===== config.mk =====
export PLATFORM = asap7
export DESIGN_NAME = seq_div
export DESIGN_NICKNAME = d
export VERILOG_FILES = /design/src/rtl/seq_div.sv
export SDC_FILE = /design/constraint.sdc
export NUM_CORES = 1
export LEC_CHECK = 0
export BUFFER_PORTS_ARGS = -buffer_cell BUFx2_ASAP7_75t_R
export CAP_MARGIN = 20
export CORE_MARGIN = 1.2
export CORE_UTILIZATION = 40
export CORNER = BC
export DETAILED_ROUTE_END_ITERATION = 8
export PLACE_DENSITY = 0.66
export SLEW_MARGIN = 10
export SYNTH_ARGS = -nofsm -noshare
export SYNTH_HDL_FRONTEND = slang
export SYNTH_SLANG_ARGS = --single-unit

===== constraint.sdc =====
# times in ps, capacitances in fF
create_clock -name Clk -period 355 [get_ports Clk]
set_input_delay 17.75 -clock Clk [delete_from_list [all_inputs] [get_ports Clk]]
set_output_delay 17.75 -clock Clk [all_outputs]
set_load 1 [all_outputs]

===== src/rtl/seq_div.sv =====
// Multi-cycle radix-2 restoring integer divider with signed/unsigned modes,
// divide-by-zero flagging and valid/ready handshakes on operand and result sides.
module seq_div #(
    parameter int unsigned DATAWIDTH = 32,
    parameter bit          SIGNED_EN = 1'b1
) (
    input  logic                 Clk,
    input  logic                 Rst,
    input  logic                 in_valid,
    output logic                 in_ready,
    input  logic                 in_signed,
    input  logic [DATAWIDTH-1:0] a,
    input  logic [DATAWIDTH-1:0] b,
    output logic                 out_valid,
    input  logic                 out_ready,
    output logic [DATAWIDTH-1:0] quot,
    output logic [DATAWIDTH-1:0] rem,
    output logic                 div_zero
);
    localparam int unsigned CW = $clog2(DATAWIDTH + 1);

    localparam logic [1:0] IDLE = 2'd0;
    localparam logic [1:0] CALC = 2'd1;
    localparam logic [1:0] FIX  = 2'd2;
    localparam logic [1:0] DONE = 2'd3;

    logic [1:0]           state;
    logic [CW-1:0]        cnt;
    logic [DATAWIDTH-1:0] dvd;    // dividend shifts out, quotient bits shift in
    logic [DATAWIDTH-1:0] dvs;
    logic [DATAWIDTH-1:0] prem;
    logic                 neg_q;
    logic                 neg_r;
    logic                 zero_p;

    logic                 sgn;
    logic [DATAWIDTH-1:0] abs_a;
    logic [DATAWIDTH-1:0] abs_b;
    logic [DATAWIDTH:0]   shifted;
    logic [DATAWIDTH:0]   trial;
    logic [DATAWIDTH-1:0] q_fix;
    logic [DATAWIDTH-1:0] r_fix;

    always_comb begin
        sgn     = SIGNED_EN && in_signed;
        abs_a   = (sgn && a[DATAWIDTH-1]) ? -a : a;
        abs_b   = (sgn && b[DATAWIDTH-1]) ? -b : b;
        shifted = {prem, dvd[DATAWIDTH-1]};
        trial   = shifted - {1'b0, dvs};
        q_fix   = neg_q ? -dvd : dvd;
        r_fix   = neg_r ? -prem : prem;
    end

    assign in_ready = (state == IDLE);

    always_ff @(posedge Clk or posedge Rst) begin
        if (Rst) begin
            state     <= IDLE;
            cnt       <= '0;
            dvd       <= '0;
            dvs       <= '0;
            prem      <= '0;
            neg_q     <= 1'b0;
            neg_r     <= 1'b0;
            zero_p    <= 1'b0;
            out_valid <= 1'b0;
            quot      <= '0;
            rem       <= '0;
            div_zero  <= 1'b0;
        end else begin
            case (state)
                IDLE: begin
                    if (in_valid) begin
                        prem <= '0;
                        if (b == '0) begin
                            dvd    <= a;
                            zero_p <= 1'b1;
                            state  <= FIX;
                        end else begin
                            dvd    <= abs_a;
                            dvs    <= abs_b;
                            neg_r  <= sgn && a[DATAWIDTH-1];
                            neg_q  <= sgn && (a[DATAWIDTH-1] ^ b[DATAWIDTH-1]);
                            zero_p <= 1'b0;
                            cnt    <= CW'(DATAWIDTH);
                            state  <= CALC;
                        end
                    end
                end
                CALC: begin
                    // Negative trial result means restore the shifted value.
                    if (trial[DATAWIDTH]) begin
                        prem <= shifted[DATAWIDTH-1:0];
                    end else begin
                        prem <= trial[DATAWIDTH-1:0];
                    end
                    dvd <= {dvd[DATAWIDTH-2:0], ~trial[DATAWIDTH]};
                    cnt <= cnt - CW'(1);
                    if (cnt == CW'(1)) begin
                        state <= FIX;
                    end
                end
                FIX: begin
                    if (zero_p) begin
                        quot     <= '1;
                        rem      <= dvd;
                        div_zero <= 1'b1;
                    end else begin
                        quot     <= q_fix;
                        rem      <= r_fix;
                        div_zero <= 1'b0;
                    end
                    out_valid <= 1'b1;
                    state     <= DONE;
                end
                DONE: begin
                    if (out_ready) begin
                        out_valid <= 1'b0;
                        state     <= IDLE;
                    end
                end
                default: state <= IDLE;
            endcase
        end
    end
endmodule

Word-level counts from Yosys, hierarchy flattened
Index checks and enable logic that the tools add are counted.
{"block": "op_classes", "n_addsub": 6, "mux": 24, "bitwise_logic": 3, "n_reduce_logical": 13, "eq_ne": 8}
{"cell": "$mux 32", "count": 10}
{"cell": "$neg 32->32", "count": 4}
{"cell": "$pmux 32 s2", "count": 2}
{"cell": "$sub 33x32->33", "count": 1}
{"cell": "$logic_not 32->1", "count": 1}
{"cell": "$mux 6", "count": 2}
{"cell": "$pmux 6 s2", "count": 1}
{"cell": "$reduce_and 3->1", "count": 3}
{"cell": "$mux 2", "count": 4}
{"cell": "$ne 2x2->1 const B", "count": 4}
{"cell": "$pmux 2 s4", "count": 1}
{"cell": "$eq 6x1->1 const B", "count": 1}
{"cell": "$reduce_and 2->1", "count": 3}
{"cell": "$sub 6x1->6 const B", "count": 1}
{"cell": "$eq 2x2->1 const B", "count": 2}
{"cell": "$reduce_bool 2->1", "count": 2}
{"cell": "$logic_and 1x1->1", "count": 3}
{"cell": "$mux 1", "count": 3}
{"cell": "$eq 2x1->1 const B", "count": 1}
{"cell": "$logic_not 2->1", "count": 1}
{"cell": "$not 1->1", "count": 2}
{"cell": "$pmux 1 s2", "count": 1}
{"cell": "$xor 1x1->1", "count": 1}
{"block": "word_totals", "output_inout_bits": 67, "reg_bits": 173}

Depth between registers and ports, before layout
Gate-level depths: netlist (run 1).
{"block": "depth", "depth_word": 5, "depth_mapped": 14}

Least setup slack after synthesis (run 1)
Ideal clock, no wire load.
{"block": "synth_path", "kind": "reg2reg", "start": "reg prem[0]", "end": "reg prem[10]", "stages_incl_launch_ff": 14, "arrival_time_ps": 339.7, "n_path_buf": 2, "required_time_ps": 340.0, "period_less_slack_ps": 354.6, "setup_slack_ps": 0.4, "cell_sequence": "DFFASRHQNx1 INVx1 FAx1 INVx1 MAJx2 MAJx2 AO21x1 AOI211x1 OR3x1 AO211x2 BUFx2 BUFx2 NAND3x1 AO32x1"}
{"block": "synth_between", "elab_chain_cells": 3}
{"item": "start: declaration", "line": "31", "text": "logic [DATAWIDTH-1:0] prem;"}
{"item": "start signal: assignment", "line": "93", "text": "prem <= shifted[DATAWIDTH-1:0];"}
{"item": "start signal: assignment", "line": "95", "text": "prem <= trial[DATAWIDTH-1:0];"}
{"item": "$sub 33x32->33", "line": "49", "text": "trial = shifted - {1'b0, dvs};"}
{"item": "$mux 32", "line": "92", "text": "if (trial[DATAWIDTH]) begin"}
{"item": "$pmux 32 s2", "line": "71", "text": "case (state)"}
No other way between the ends.
A chain may end at the register's enable or synchronous reset.

Worst setup path in the final report (run 1)
{"block": "layout_path", "start": "reg prem[0]", "end": "reg rem[27]"}
{"block": "layout_between", "elab_chain_cells": 3}
{"item": "$neg 32->32", "line": "51", "text": "r_fix = neg_r ? -prem : prem;"}
{"item": "$mux 32", "line": "51"}
{"item": "$mux 32", "line": "104", "text": "if (zero_p) begin"}
{"item": "end signal: assignment", "line": "106", "text": "rem <= dvd;"}
{"item": "end signal: assignment", "line": "110", "text": "rem <= r_fix;"}
{"item": "end: declaration", "line": "17", "text": "output logic [DATAWIDTH-1:0] rem,"}
No other way between the ends.

==> results of run 1 <==
## metrics by stage
stage          instances  hold slack (ps)  util (%)  TNS (ps)  total power, mW
2_1_floorplan       1597             22.5         -         0             4.15
3_3_place_gp        1872             38.0      44.9         0             4.63
3_5_place_dp        1872             38.5      44.9    -0.653             4.65
4_1_cts             2026            0.124      48.3         0             5.53
5_1_grt             2029            0.511      48.4         0             5.72
6_report            2029             3.14      48.4         0             5.52
## cell usage after synthesis (7+ instances only)
library cell / number
AND2x2_ASAP7_75t_R: 95
MAJx2_ASAP7_75t_R: 24
OR2x2_ASAP7_75t_R: 49
NAND2x1_ASAP7_75t_R: 62
DFFASRHQNx1_ASAP7_75t_R: 173
XNOR2x1_ASAP7_75t_R: 27
AOI21x1_ASAP7_75t_R: 31
AND4x1_ASAP7_75t_R: 10
NOR2x1_ASAP7_75t_R: 20
INVx1_ASAP7_75t_R: 142
OR5x1_ASAP7_75t_R: 7
AND3x1_ASAP7_75t_R: 56
AO32x1_ASAP7_75t_R: 35
AO21x1_ASAP7_75t_R: 118
OR4x1_ASAP7_75t_R: 7
XNOR2x2_ASAP7_75t_R: 125
OA211x2_ASAP7_75t_R: 45
XOR2x2_ASAP7_75t_R: 26
OAI21x1_ASAP7_75t_R: 21
NAND3x1_ASAP7_75t_R: 15
OR3x1_ASAP7_75t_R: 48
OA222x2_ASAP7_75t_R: 28
AO22x1_ASAP7_75t_R: 9
OA21x2_ASAP7_75t_R: 84
AOI22x1_ASAP7_75t_R: 29
BUFx2_ASAP7_75t_R: 76
INVx2_ASAP7_75t_R: 20
BUFx3_ASAP7_75t_R: 8
## worst reg2reg max path, stage by stage (launching register included)
cell	delay [ps]
DFFASRHQNx1_ASAP7_75t_R	43
BUFx3_ASAP7_75t_R	20
AND5x1_ASAP7_75t_R	39
AND5x1_ASAP7_75t_R	40
AND2x2_ASAP7_75t_R	20
AND4x1_ASAP7_75t_R	32
AND4x1_ASAP7_75t_R	33
AND3x1_ASAP7_75t_R	25
AO21x1_ASAP7_75t_R	17
XNOR2x2_ASAP7_75t_R	25
OA211x2_ASAP7_75t_R	23
AOI21x1_ASAP7_75t_R	11
## power by group through the flow
stage          logic, mW  clock network [mW]  registers (mW)
5_1_grt             3.29               0.874            1.55
3_5_place_dp        3.11                   0            1.54
3_3_place_gp        3.09                   0            1.54
2_1_floorplan       2.69                   0            1.46
6_report            3.15               0.845            1.53
4_1_cts             3.15               0.852            1.53
## metal layers
| metal | up-vias | track usage (%) | part of all wire (%) |
|---|---|---|---|
| M7 | - | 0 | 0 |
| M6 | 0 | 0 | 0 |
| M5 | 0 | 1.64 | 1.6 |
| M4 | 74 | 2.55 | 11 |
| M3 | 893 | 18.4 | 48 |
| M2 | 8333 | 23.1 | 39 |
| M1 | 5587 | - | - |
## cell type report
| class | instances | share of cell area [%] |
|---|---|---|
| Clock inverter | 10 | 0.500 |
| Multi-Input combinational cell | 1005 | 49.7 |
| Tap cell | 162 | 2.03 |
| Sequential cell | 173 | 28.1 |
| Tie cell | 173 | 3.25 |
| Inverter | 162 | 3.18 |
| Clock buffer | 22 | 2.61 |
| Timing Repair Buffer | 322 | 10.6 |
## registers in the layout, indices dropped and copies added, names as in the netlist
register,flops
cnt,6
div_zero,1
dvd,32
dvs,32
neg_q,1
neg_r,1
out_valid,1
prem,32
quot,32
rem,32
state,2
zero_p,1
## cells by family after synthesis
kind of cell,count (synthesis),synth area share [%]
AOI/OAI and AO/OA,422,24.7
xor gates and xnor gates,178,14.8
adders and majority gates,25,1.72
buffers and inverters,247,7.06
DFF,173,33.6
other,1,0.0224
and+or+nand+nor,379,18.0
## what timing repair did
item | CTS | global route
setup buffers | 0 | 3
endpoints found under the hold margin | 117 | 0
hold buffers | 121 | 0
endpoints found under the setup margin | 8 | 8
cloned | 1 | 0
pin swaps | 0 | 1
## how the worst max path moves through the flow
stage	start	slack [ps]	endpoint	cells after the start
CTS	dvs[0]	8	prem[27]	13
finish	prem[0]	11	rem[27]	11
detailed placement	dvs[0]	-0.7	prem[3]	13
floorplan	prem[0]	0.4	prem[10]	13
global route	dvs[0]	0.6	prem[27]	13
global placement	dvs[0]	7	prem[2]	13
==> load_flow_metrics.sql, run 1 <==
INSERT INTO impl_metrics (metric_group, metric, value, unit) VALUES
('drt', 'totalWireLength', '4.63', 'mm'),
('global_route', 'grt_max_degree', '54', ''),
('yosys', 'post_synth_num_cell_types', '43', ''),
('placed_design', 'post-place-ws', '-0.653', 'ps'),
('yosys', 'netlist.area_leader.share', '33.6', '%'),
('drt', 'post_drt_via_cell_ratio', '7.34', ''),
('yosys', 'yosys-top-cells-area', 'DFFASRHQNx1_ASAP7_75t_R, XNOR2x2_ASAP7_75t_R, AO21x1_ASAP7_75t_R', ''),
('power', 'net-switching-power', '2.18', 'mW'),
('floorplan', 'core_area', '482', 'um2'),
('drt', 'wire_per_inst', '2.28', 'um'),
('clock_network', 'cts-htree-levels', '4', ''),
('yosys', 'synthFlopType', 'DFFASRHQNx1_ASAP7_75t_R', ''),
('critical_path', 'critical_path_class', 'reg -> reg', ''),
('global_route', 'grt_pass1_wl', '7.15', 'mm'),
('final_layout', 'post-route-cell-area', '233', 'um2'),
('clock_network', 'tritoncts', 'built', ''),
('critical_path', 'critical_path.endpoint_type', 'flip-flop', ''),
('clock_network', 'numClockSinks', '173', ''),
('global_route', 'grt_use_total', '9.35', '%'),
('clock_network', 'cts-root-buf', 'BUFx8_ASAP7_75t_R', ''),
('yosys', 'mapped_avg_cell_area', '0.137', 'um2'),
('global_route', 'total_congestion_overflow_after_global_routing', '0', ''),
('final_layout', 'multi_input_comb_area', '116', 'um2'),
('critical_path', 'path_max_fanout', '7', ''),
('sta', 'timing.final.setup_violations', '0', ''),
('run', 'max-cap-violations', '0', ''),
('hold_path', 'hold_path_startpoint', 'in_valid', ''),
('placed_design', 'final_weighted_congestion_in_routability_driven_placement', '0.605', ''),
('yosys', 'synthesis.instances', '1425', ''),
('critical_path', 'worstSetupStartpointType', 'flip-flop', ''),
('critical_path', 'crit_path_max_incr_delay', '43', 'ps'),
('clock_network', 'worstSkewPairLatency', '63', 'ps'),
('placed_design', 'hpwl', '3.52', 'mm'),
('power', 'power.share.combinational', '57.0', '%'),
('yosys', 'mappedNetlistArea', '195', 'um2'),
('power', 'ir_drop', '13.2', 'mV'),
('sta', 'maxSlewHeadroom', '40.4', '%'),
('drt', 'wl_m4', '496', 'um'),
('yosys', 'synth_top_area_cell', 'DFFASRHQNx1_ASAP7_75t_R', ''),
('clock_network', 'cts.path.max_buffers', '2', ''),
('outcome', 'run_status', 'complete, no violations', ''),
('drt', 'detail_route.first_pass.iterations', '4', ''),
('floorplan', 'die_w', '24.5', 'um'),
('floorplan', 'fp.dieH', '24.5', 'um'),
('drt', 'detailed_routed_wire_length_on_m3', '2.23', 'mm'),
('final_layout', 'final_nets', '1924', ''),
('final_layout', 'antenna_cell_count', '0', ''),
('clock_network', 'cts-resized-gates', '0', ''),
('drt', 'post_route_drc_violation_count', '0', ''),
('critical_path', 'timing.reg2reg.worst_path_depth', '11', ''),
('power', 'power_frac_seq', '27.7', '%'),
('critical_path', 'critical_path.slowest_cell', 'DFFASRHQNx1_ASAP7_75t_R', ''),
('sta', 'drv_slew', '0', ''),
('yosys', 'share_of_synthesized_flip_flops_with_an_asynchronous_set_or_reset', '100', '%'),
('clock_network', 'clk_transition_reported_paths', '13', 'ps'),
('yosys', 'synth-warning-count', '1', ''),
('critical_path', 'timing.critical_path.required', '398', 'ps'),
('critical_path', 'worst-endpoint-arrival', '387', 'ps'),
('critical_path', 'r2r_end', 'rem[27]', ''),
('clock_network', 'inserted_clock_buffers', '17', ''),
('sta', 'slew_worst_pin', '191', 'ps'),
('hold_path', 'hold_path.class', 'in -> reg', ''),
('final_layout', 'final_layout_size_suffix_gt1_share', '46.2', '%'),
('placed_design', 'port_buffers', '135', ''),
('power', 'pwr_density_cell', '23700', 'mW/mm2'),
('floorplan', 'floorplan.initialDensity', '40.5', '%'),
('sta', 'period_share', '97.0', '%'),
('final_layout', 'mostFrequentLayoutCell', 'BUFx2_ASAP7_75t_R', ''),
('hold_path', 'timing.hold.worst_path_depth', '5', ''),
('power', 'power_report.internal_total', '3.34', 'mW'),
('critical_path', 'critical_path.n_buffers_inverters', '1', '');
Power figures use the tool's default switching activity.
==> run 2: changes to the inputs <==
- CELL_PAD_IN_SITES_DETAIL_PLACEMENT: default -> 1
- CELL_PAD_IN_SITES_GLOBAL_PLACEMENT: default -> 2
- CORE_UTILIZATION: 40 -> 35
- PLACE_DENSITY: 0.66 -> 0.8
==> run 2 against run 1 <==
Setup slack barely moved. Largest power group unchanged. Sequential cell count did not move. Sequential share of layout area fell by 0.35 points. Combinational power barely moved. Clock power rose by 4.3%. Cell area rose by 1.3%. Clock skew rose by 1.5 ps. Critical path depth did not move.
==> load_flow_metrics.sql, run 2 (synthesized netlist as in run 1, its figures left out) <==
INSERT INTO impl_metrics (metric_group, metric, value, unit) VALUES
('global_route', 'first_global_vias', '14000', ''),
('floorplan', 'num_rows', '86', ''),
('drt', 'wire_per_inst', '2.48', 'um'),
('power', 'power.share.combinational', '56.8', '%'),
('power', 'power_frac_seq', '27.5', '%'),
('power', 'power_report.internal_total', '3.39', 'mW'),
('final_layout', 'mostFrequentLayoutCell', 'BUFx2_ASAP7_75t_R', ''),
('clock_network', 'cts-root-buf', 'BUFx8_ASAP7_75t_R', ''),
('floorplan', 'io-pin-count', '136', ''),
('placed_design', 'port_buffers', '135', ''),
('floorplan', 'die_w', '26.0', 'um'),
('power', 'power_frac_clock', '15.7', '%'),
('floorplan', 'floorplan.initialDensity', '35.7', '%'),
('clock_network', 'clk_transition_reported_paths', '11', 'ps'),
('power', 'net-switching-power', '2.22', 'mW'),
('critical_path', 'worst-endpoint-arrival', '388', 'ps'),
('global_route', 'grt_max_degree', '65', ''),
('critical_path', 'critical_path.endpoint_type', 'flip-flop', ''),
('floorplan', 'fp.dieH', '26.0', 'um'),
('sta', 'timing_hold_violations_final', '0', ''),
('floorplan', 'die_area', '676', 'um2'),
('critical_path', 'cells_traversed_along_the_worst_timing_path', 'BUFx3, AND5x1, AND5x1, AND2x2, AND4x1, AND4x1, AND3x1, AO21x1, XNOR2x2, OA211x2, AOI21x1', ''),
('critical_path', 'critical_path_class', 'reg -> reg', ''),
('critical_path', 'critical_path.slowest_cell', 'DFFASRHQNx1_ASAP7_75t_R', ''),
('clock_network', 'cts-resized-gates', '0', ''),
('placed_design', 'dp.cells', '1880', ''),
('final_layout', 'final_layout_size_suffix_gt1_share', '47.0', '%'),
('placed_design', 'final_weighted_congestion_in_routability_driven_placement', '0.591', ''),
('drt', 'totalWireLength', '5.12', 'mm'),
('drt', 'drtAntennaViolNets', '0', ''),
('clock_network', 'worstSkewPairLatency', '65', 'ps'),
('run', 'max-cap-violations', '0', ''),
('sta', 'finalClockSkew', '8.36', 'ps'),
('global_route', 'grt_pass1_wl', '7.84', 'mm'),
('critical_path', 'worstSetupStartpointType', 'flip-flop', ''),
('critical_path', 'timing.critical_path.required', '399', 'ps'),
('floorplan', 'core_area', '547', 'um2'),
('clock_network', 'cts-htree-levels', '4', ''),
('global_route', 'total_congestion_overflow_after_global_routing', '0', ''),
('sta', 'period_needed', '344', 'ps'),
('final_layout', 'post-route-cell-area', '236', 'um2'),
('power', 'ir_drop', '6.71', 'mV'),
('drt', 'detailroute.via_count', '15100', ''),
('final_layout', 'flow.area_growth_from_synthesis', '21.1', '%'),
('critical_path', 'path_max_fanout', '7', ''),
('final_layout', 'final_nets', '1950', ''),
('sta', 'maxSlewHeadroom', '41.3', '%'),
('placed_design', 'hpwl', '3.89', 'mm'),
('final_layout', 'antenna_cell_count', '0', ''),
('global_route', 'grt_use_total', '9.23', '%'),
('power', 'switching_share', '39.5', '%'),
('clock_network', 'inserted_clock_buffers', '17', ''),
('sta', 'slew_worst_pin', '188', 'ps'),
('placed_design', 'dpl-instance-area', '217', 'um2'),
('placed_design', 'post-place-ws', '12.9', 'ps'),
('drt', 'post_drt_via_cell_ratio', '7.31', ''),
('sta', 'timing.final.ws_setup', '10.8', 'ps'),
('drt', 'detail_route.first_pass.iterations', '4', ''),
('power', 'cellLeakagePower', '142', 'nW'),
('power', 'pwr_density_cell', '23700', 'mW/mm2'),
('clock_network', 'cts.path.max_buffers', '2', ''),
('final_layout', 'most-common-layout-cells', 'BUFx2_ASAP7_75t_R, DFFASRHQNx1_ASAP7_75t_R, TIEHIx1_ASAP7_75t_R', ''),
('final_layout', 'final-instance-count-excl-fill', '2065', ''),
('drt', 'drt_first_iter_violations', '275', ''),
('sta', 'clock.fmax', '2.90', 'GHz'),
('drt', 'post_route_drc_violation_count', '0', ''),
('sta', 'final.setup.tns', '0', 'ps'),
('sta', 'rsz_0062_raised_after_global_routing', 'no', ''),
('clock_network', 'numClockSinks', '173', ''),
('sta', 'period_share', '97.0', '%'),
('sta', 'drv_slew', '0', ''),
('hold_path', 'hold_path.class', 'in -> reg', ''),
('clock_network', 'tritoncts', 'built', ''),
('outcome', 'run_status', 'complete, no violations', ''),
('critical_path', 'crit_path_max_incr_delay', '43', 'ps'),
('sta', 'timing.final.setup_violations', '0', '');
-- run 2: cell types whose count changed in the layout (fill, tap and decap cells not counted) --
| cell | before | now |
|---|---|---|
| BUFx16f_ASAP7_75t_R | 16 | 17 |
| INVx3_ASAP7_75t_R | 4 | 3 |
| INVx4_ASAP7_75t_R | 1 | 3 |
| BUFx6f_ASAP7_75t_R | 4 | 6 |
| CKINVDCx5p33_ASAP7_75t_R | 0 | 1 |
| BUFx8_ASAP7_75t_R | 2 | 4 |
| BUFx3_ASAP7_75t_R | 62 | 60 |
| BUFx2_ASAP7_75t_R | 258 | 282 |
| AO211x2_ASAP7_75t_R | 3 | 2 |
| INVx5_ASAP7_75t_R | 5 | 2 |
| BUFx12_ASAP7_75t_R | 2 | 3 |
-- run 2: cell type report --
type                            count  area (um2)
Sequential cell                   173        65.6
Clock inverter                      9        1.28
Tie cell                          173        7.57
Fill cell                        3454         311
Timing Repair Buffer              349        27.0
Inverter                          162        7.41
Multi-Input combinational cell   1004         116
Clock buffer                       23        6.53
Tap cell                          172        5.02
-- run 2: final timing paths --
path	startpoint	end	slack, ps	cells after the start
max in group asynchronous	Rst	quot[1]	220	8
min in group asynchronous	Rst	dvs[6]	14	6
setup reg to reg	prem[0]	rem[31]	11	11
hold reg to reg	quot[30]	quot[30]	39	1
hold / removal	out_ready	out_valid	4	5
setup / recovery	prem[0]	rem[31]	11	11
-- run 2: power groups by stage --
stage                     Sequential (mW)  Clock [mW]  Combinational, mW
after floorplan                      1.46           0               2.69
after global placement               1.55           0               3.10
after detailed placement             1.56           0               3.13
after CTS                            1.54       0.893               3.18
after global routing                 1.57       0.917               3.32
final                                1.54       0.881               3.18
-- run 2: timing repair --
action / 4_1_cts / 5_1_grt
setup buffers: 0 / 5
setup endpoints to repair: 0 / 2
endpoints found under the hold margin: 107 / 11
hold buffers: 144 / 3
-- run 2: critical path, delay by kind of cell, from the launching register on --
kind,cells,cell delay (ps)
XOR/XNOR,1,25
flip-flops,1,43
buffers and inverters,1,20
AND/OR/NAND/NOR,6,185
AO/OA/AOI/OAI,3,49
-- run 2: metrics by stage --
step / power [mW] / utilization [%] / hold slack (ps)
2_1_floorplan: 4.15 / - / 22.5
3_3_place_gp: 4.66 / 39.6 / 38.4
3_5_place_dp: 4.69 / 39.6 / 38.7
4_1_cts: 5.62 / 43.0 / 0.155
5_1_grt: 5.81 / 43.2 / 1.32
6_report: 5.60 / 43.2 / 3.77
-- run 2: layer usage --
metal  global-route usage [%]  wire, um  vias to the layer above
M1                          -         -                     5639
M2                       22.6      2170                     8664
M3                       18.3      2460                      707
M4                       2.52       408                       86
M5                       1.66        90                        0
M6                          0         0                        0
M7                          0         0                        -
==> run 3: changes to the inputs <==
- ABC_AREA: default -> 0
- CORE_ASPECT_RATIO: default -> 2
==> run 3 against run 2 <==
Wire length down 1.7%. Critical path depth up 2. Die area up 1.0%. Critical path type unchanged. Sequential power about the same. Clock power down 3.7%. Clock skew down 0.51 ps. Total power down 0.77%.
==> load_flow_metrics.sql, run 3 (synthesized netlist as in run 1, its figures left out) <==
INSERT INTO impl_metrics (metric_group, metric, value, unit) VALUES
('clock_network', 'worstSkewPairLatency', '64', 'ps'),
('clock_network', 'cts-resized-gates', '0', ''),
('drt', 'wire_per_inst', '2.36', 'um'),
('floorplan', 'num_rows', '123', ''),
('clock_network', 'cts-root-buf', 'BUFx8_ASAP7_75t_R', ''),
('critical_path', 'timing.reg2reg.worst_path_depth', '13', ''),
('clock_network', 'tritoncts', 'built', ''),
('floorplan', 'die_area', '683', 'um2'),
('critical_path', 'path_max_fanout', '14', ''),
('critical_path', 'worstSetupStartpointType', 'flip-flop', ''),
('power', 'ir_drop', '12.2', 'mV'),
('drt', 'detailroute.via_count', '14700', ''),
('clock_network', 'postCtsSetupRepairBufs', '0', ''),
('drt', 'detail_route.first_pass.iterations', '4', ''),
('drt', 'totalWireLength', '5.04', 'mm'),
('drt', 'drt_first_iter_violations', '203', ''),
('critical_path', 'cells_traversed_along_the_worst_timing_path', 'INVx1, NAND2x1, FAx1, INVx1, MAJx2, MAJx2, AO21x1, AOI211x1, OR3x1, AO211x2, BUFx3, AND5x1, OR3x1', ''),
('clock_network', 'numClockSinks', '173', ''),
('sta', 'clock.fmax', '2.94', 'GHz'),
('floorplan', 'io-pin-count', '136', ''),
('placed_design', 'final_weighted_congestion_in_routability_driven_placement', '0.593', ''),
('final_layout', 'final_layout_size_suffix_gt1_share', '46.7', '%'),
('drt', 'drtAntennaViolNets', '0', ''),
('placed_design', 'dpl-instance-area', '219', 'um2'),
('clock_network', 'cts-htree-levels', '4', ''),
('floorplan', 'floorplan.initialDensity', '35.3', '%'),
('critical_path', 'crit_path_max_incr_delay', '42', 'ps'),
('placed_design', 'hpwl', '4.03', 'mm'),
('clock_network', 'cts.path.max_buffers', '2', ''),
('hold_path', 'hold_path.class', 'in -> reg', ''),
('sta', 'timing.final.setup_violations', '0', ''),
('sta', 'drv_slew', '0', ''),
('critical_path', 'start_point_of_the_critical_path', 'dvs[0]', ''),
('global_route', 'grt_max_degree', '52', ''),
('outcome', 'run_status', 'complete, no violations', ''),
('critical_path', 'timing.critical_path.required', '402', 'ps'),
('final_layout', 'final_standard_cell_utilization_of_the_core', '42.8', '%'),
('sta', 'period_needed', '340', 'ps'),
('final_layout', 'most-common-layout-cells', 'BUFx2_ASAP7_75t_R, DFFASRHQNx1_ASAP7_75t_R, TIEHIx1_ASAP7_75t_R', ''),
('sta', 'finalClockSkew', '7.85', 'ps'),
('final_layout', 'flow.area_growth_from_synthesis', '21.3', '%'),
('final_layout', 'antenna_cell_count', '0', ''),
('sta', 'timing_hold_violations_final', '0', ''),
('critical_path', 'worst-endpoint-arrival', '387', 'ps'),
('sta', 'rsz_0062_raised_after_global_routing', 'no', ''),
('floorplan', 'fp.dieH', '35.8', 'um'),
('global_route', 'total_congestion_overflow_after_global_routing', '0', ''),
('power', 'pwr_density_cell', '23500', 'mW/mm2'),
('critical_path', 'ff2ff_setup_slack', '15', 'ps'),
('power', 'cellLeakagePower', '141', 'nW'),
('global_route', 'first_global_vias', '14600', ''),
('sta', 'hold_slack', '2.54', 'ps'),
('hold_path', 'timing.hold.worst_path_depth', '5', ''),
('critical_path', 'critical_path.endpoint_type', 'flip-flop', ''),
('sta', 'final.setup.tns', '0', 'ps'),
('power', 'totalPowerFinal', '5.56', 'mW'),
('global_route', 'grt_pass1_wl', '7.79', 'mm'),
('final_layout', 'mostFrequentLayoutCell', 'BUFx2_ASAP7_75t_R', ''),
('floorplan', 'core_area', '552', 'um2'),
('clock_network', 'clk_transition_reported_paths', '12', 'ps'),
('critical_path', 'critical_path_class', 'reg -> reg', ''),
('sta', 'slew_worst_pin', '177', 'ps'),
('run', 'max-cap-violations', '0', ''),
('floorplan', 'die_w', '19.1', 'um'),
('critical_path', 'critical_path.slowest_cell', 'DFFASRHQNx1_ASAP7_75t_R', ''),
('global_route', 'grt_use_total', '9.04', '%'),
('sta', 'maxSlewHeadroom', '44.8', '%'),
('drt', 'post_route_drc_violation_count', '0', ''),
('final_layout', 'layout.filler_cells', '3563', ''),
('hold_path', 'hold_path_startpoint', 'a[12]', ''),
('final_layout', 'final_nets', '1942', ''),
('sta', 'period_share', '95.8', '%'),
('placed_design', 'port_buffers', '135', ''),
('final_layout', 'post-route-cell-area', '237', 'um2'),
('drt', 'post_drt_via_cell_ratio', '6.90', ''),
('clock_network', 'inserted_clock_buffers', '17', ''),
('critical_path', 'reg2reg_from', 'dvs[0]', '');
-- run 3: cell types whose count changed in the layout (fill, tap and decap cells not counted) --
cell | before | now
CKINVDCx6p67_ASAP7_75t_R | 1 | 0
INVx3_ASAP7_75t_R | 3 | 5
CKINVDCx5p33_ASAP7_75t_R | 1 | 0
BUFx2_ASAP7_75t_R | 282 | 275
BUFx3_ASAP7_75t_R | 60 | 61
BUFx16f_ASAP7_75t_R | 17 | 16
INVx4_ASAP7_75t_R | 3 | 2
BUFx12_ASAP7_75t_R | 3 | 2
-- run 3: worst paths after layout --
kind / endpoint
max reg2reg: prem[26]
min: dvd[12]
min in group asynchronous: dvd[31]
min reg2reg: quot[10]
max in group asynchronous: prem[27]
max: prem[26]
-- run 3: where the power goes --
| part | internal (mW) | total (mW) | leakage [nW] | switching, mW |
|---|---|---|---|---|
| registers | 1.15 | 1.54 | 20.0 | 0.392 |
| logic | 1.70 | 3.17 | 115 | 1.47 |
| clock network | 0.522 | 0.848 | 6.82 | 0.326 |
| total | 3.37 | 5.56 | 141 | 2.19 |
-- run 3: worst max-delay path, delay by kind of cell (launching register included) --
kind / cells / cell delay, ps
buf+inv: 3 / 52
simple gates: 4 / 75
flops: 1 / 42
compound gates: 3 / 84
fa+ha+maj: 3 / 66
-- run 3: routing by layer --
| layer | wire, um | GRT usage, % | up-vias |
|---|---|---|---|
| M7 | 0 | 0 | - |
| M6 | 0 | 0 | 0 |
| M5 | 84 | 1.83 | 0 |
| M4 | 262 | 1.43 | 48 |
| M3 | 2980 | 22.6 | 582 |
| M2 | 1710 | 17.2 | 8462 |
| M1 | - | - | 5613 |
-- run 3: final cells by class --
| type | instances | area [um2] | area share, % |
|---|---|---|---|
| inverter | 162 | 7.41 | 3.13 |
| clock inverter | 8 | 0.671 | 0.283 |
| timing repair buffer | 341 | 26.2 | 11.1 |
| tie | 173 | 7.57 | 3.20 |
| sequential | 173 | 65.6 | 27.7 |
| clock buffer | 23 | 6.37 | 2.69 |
| multi-input combinational | 1004 | 116 | 48.9 |
| tap | 246 | 7.17 | 3.03 |
-- run 3: through the flow --
step / setup slack (ps) / instances
after floorplan: 0.364 / 1597
after global placement: 13.6 / 1960
after detailed placement: 11.9 / 1960
after CTS: 9.06 / 2130
after global routing: 4.76 / 2130
final: 14.8 / 2130
-- run 3: what timing repair did --
item | in CTS | in global routing
hold buffers | 139 | 0
endpoints found under the hold margin | 121 | 0
endpoints found under the setup margin | 0 | 0
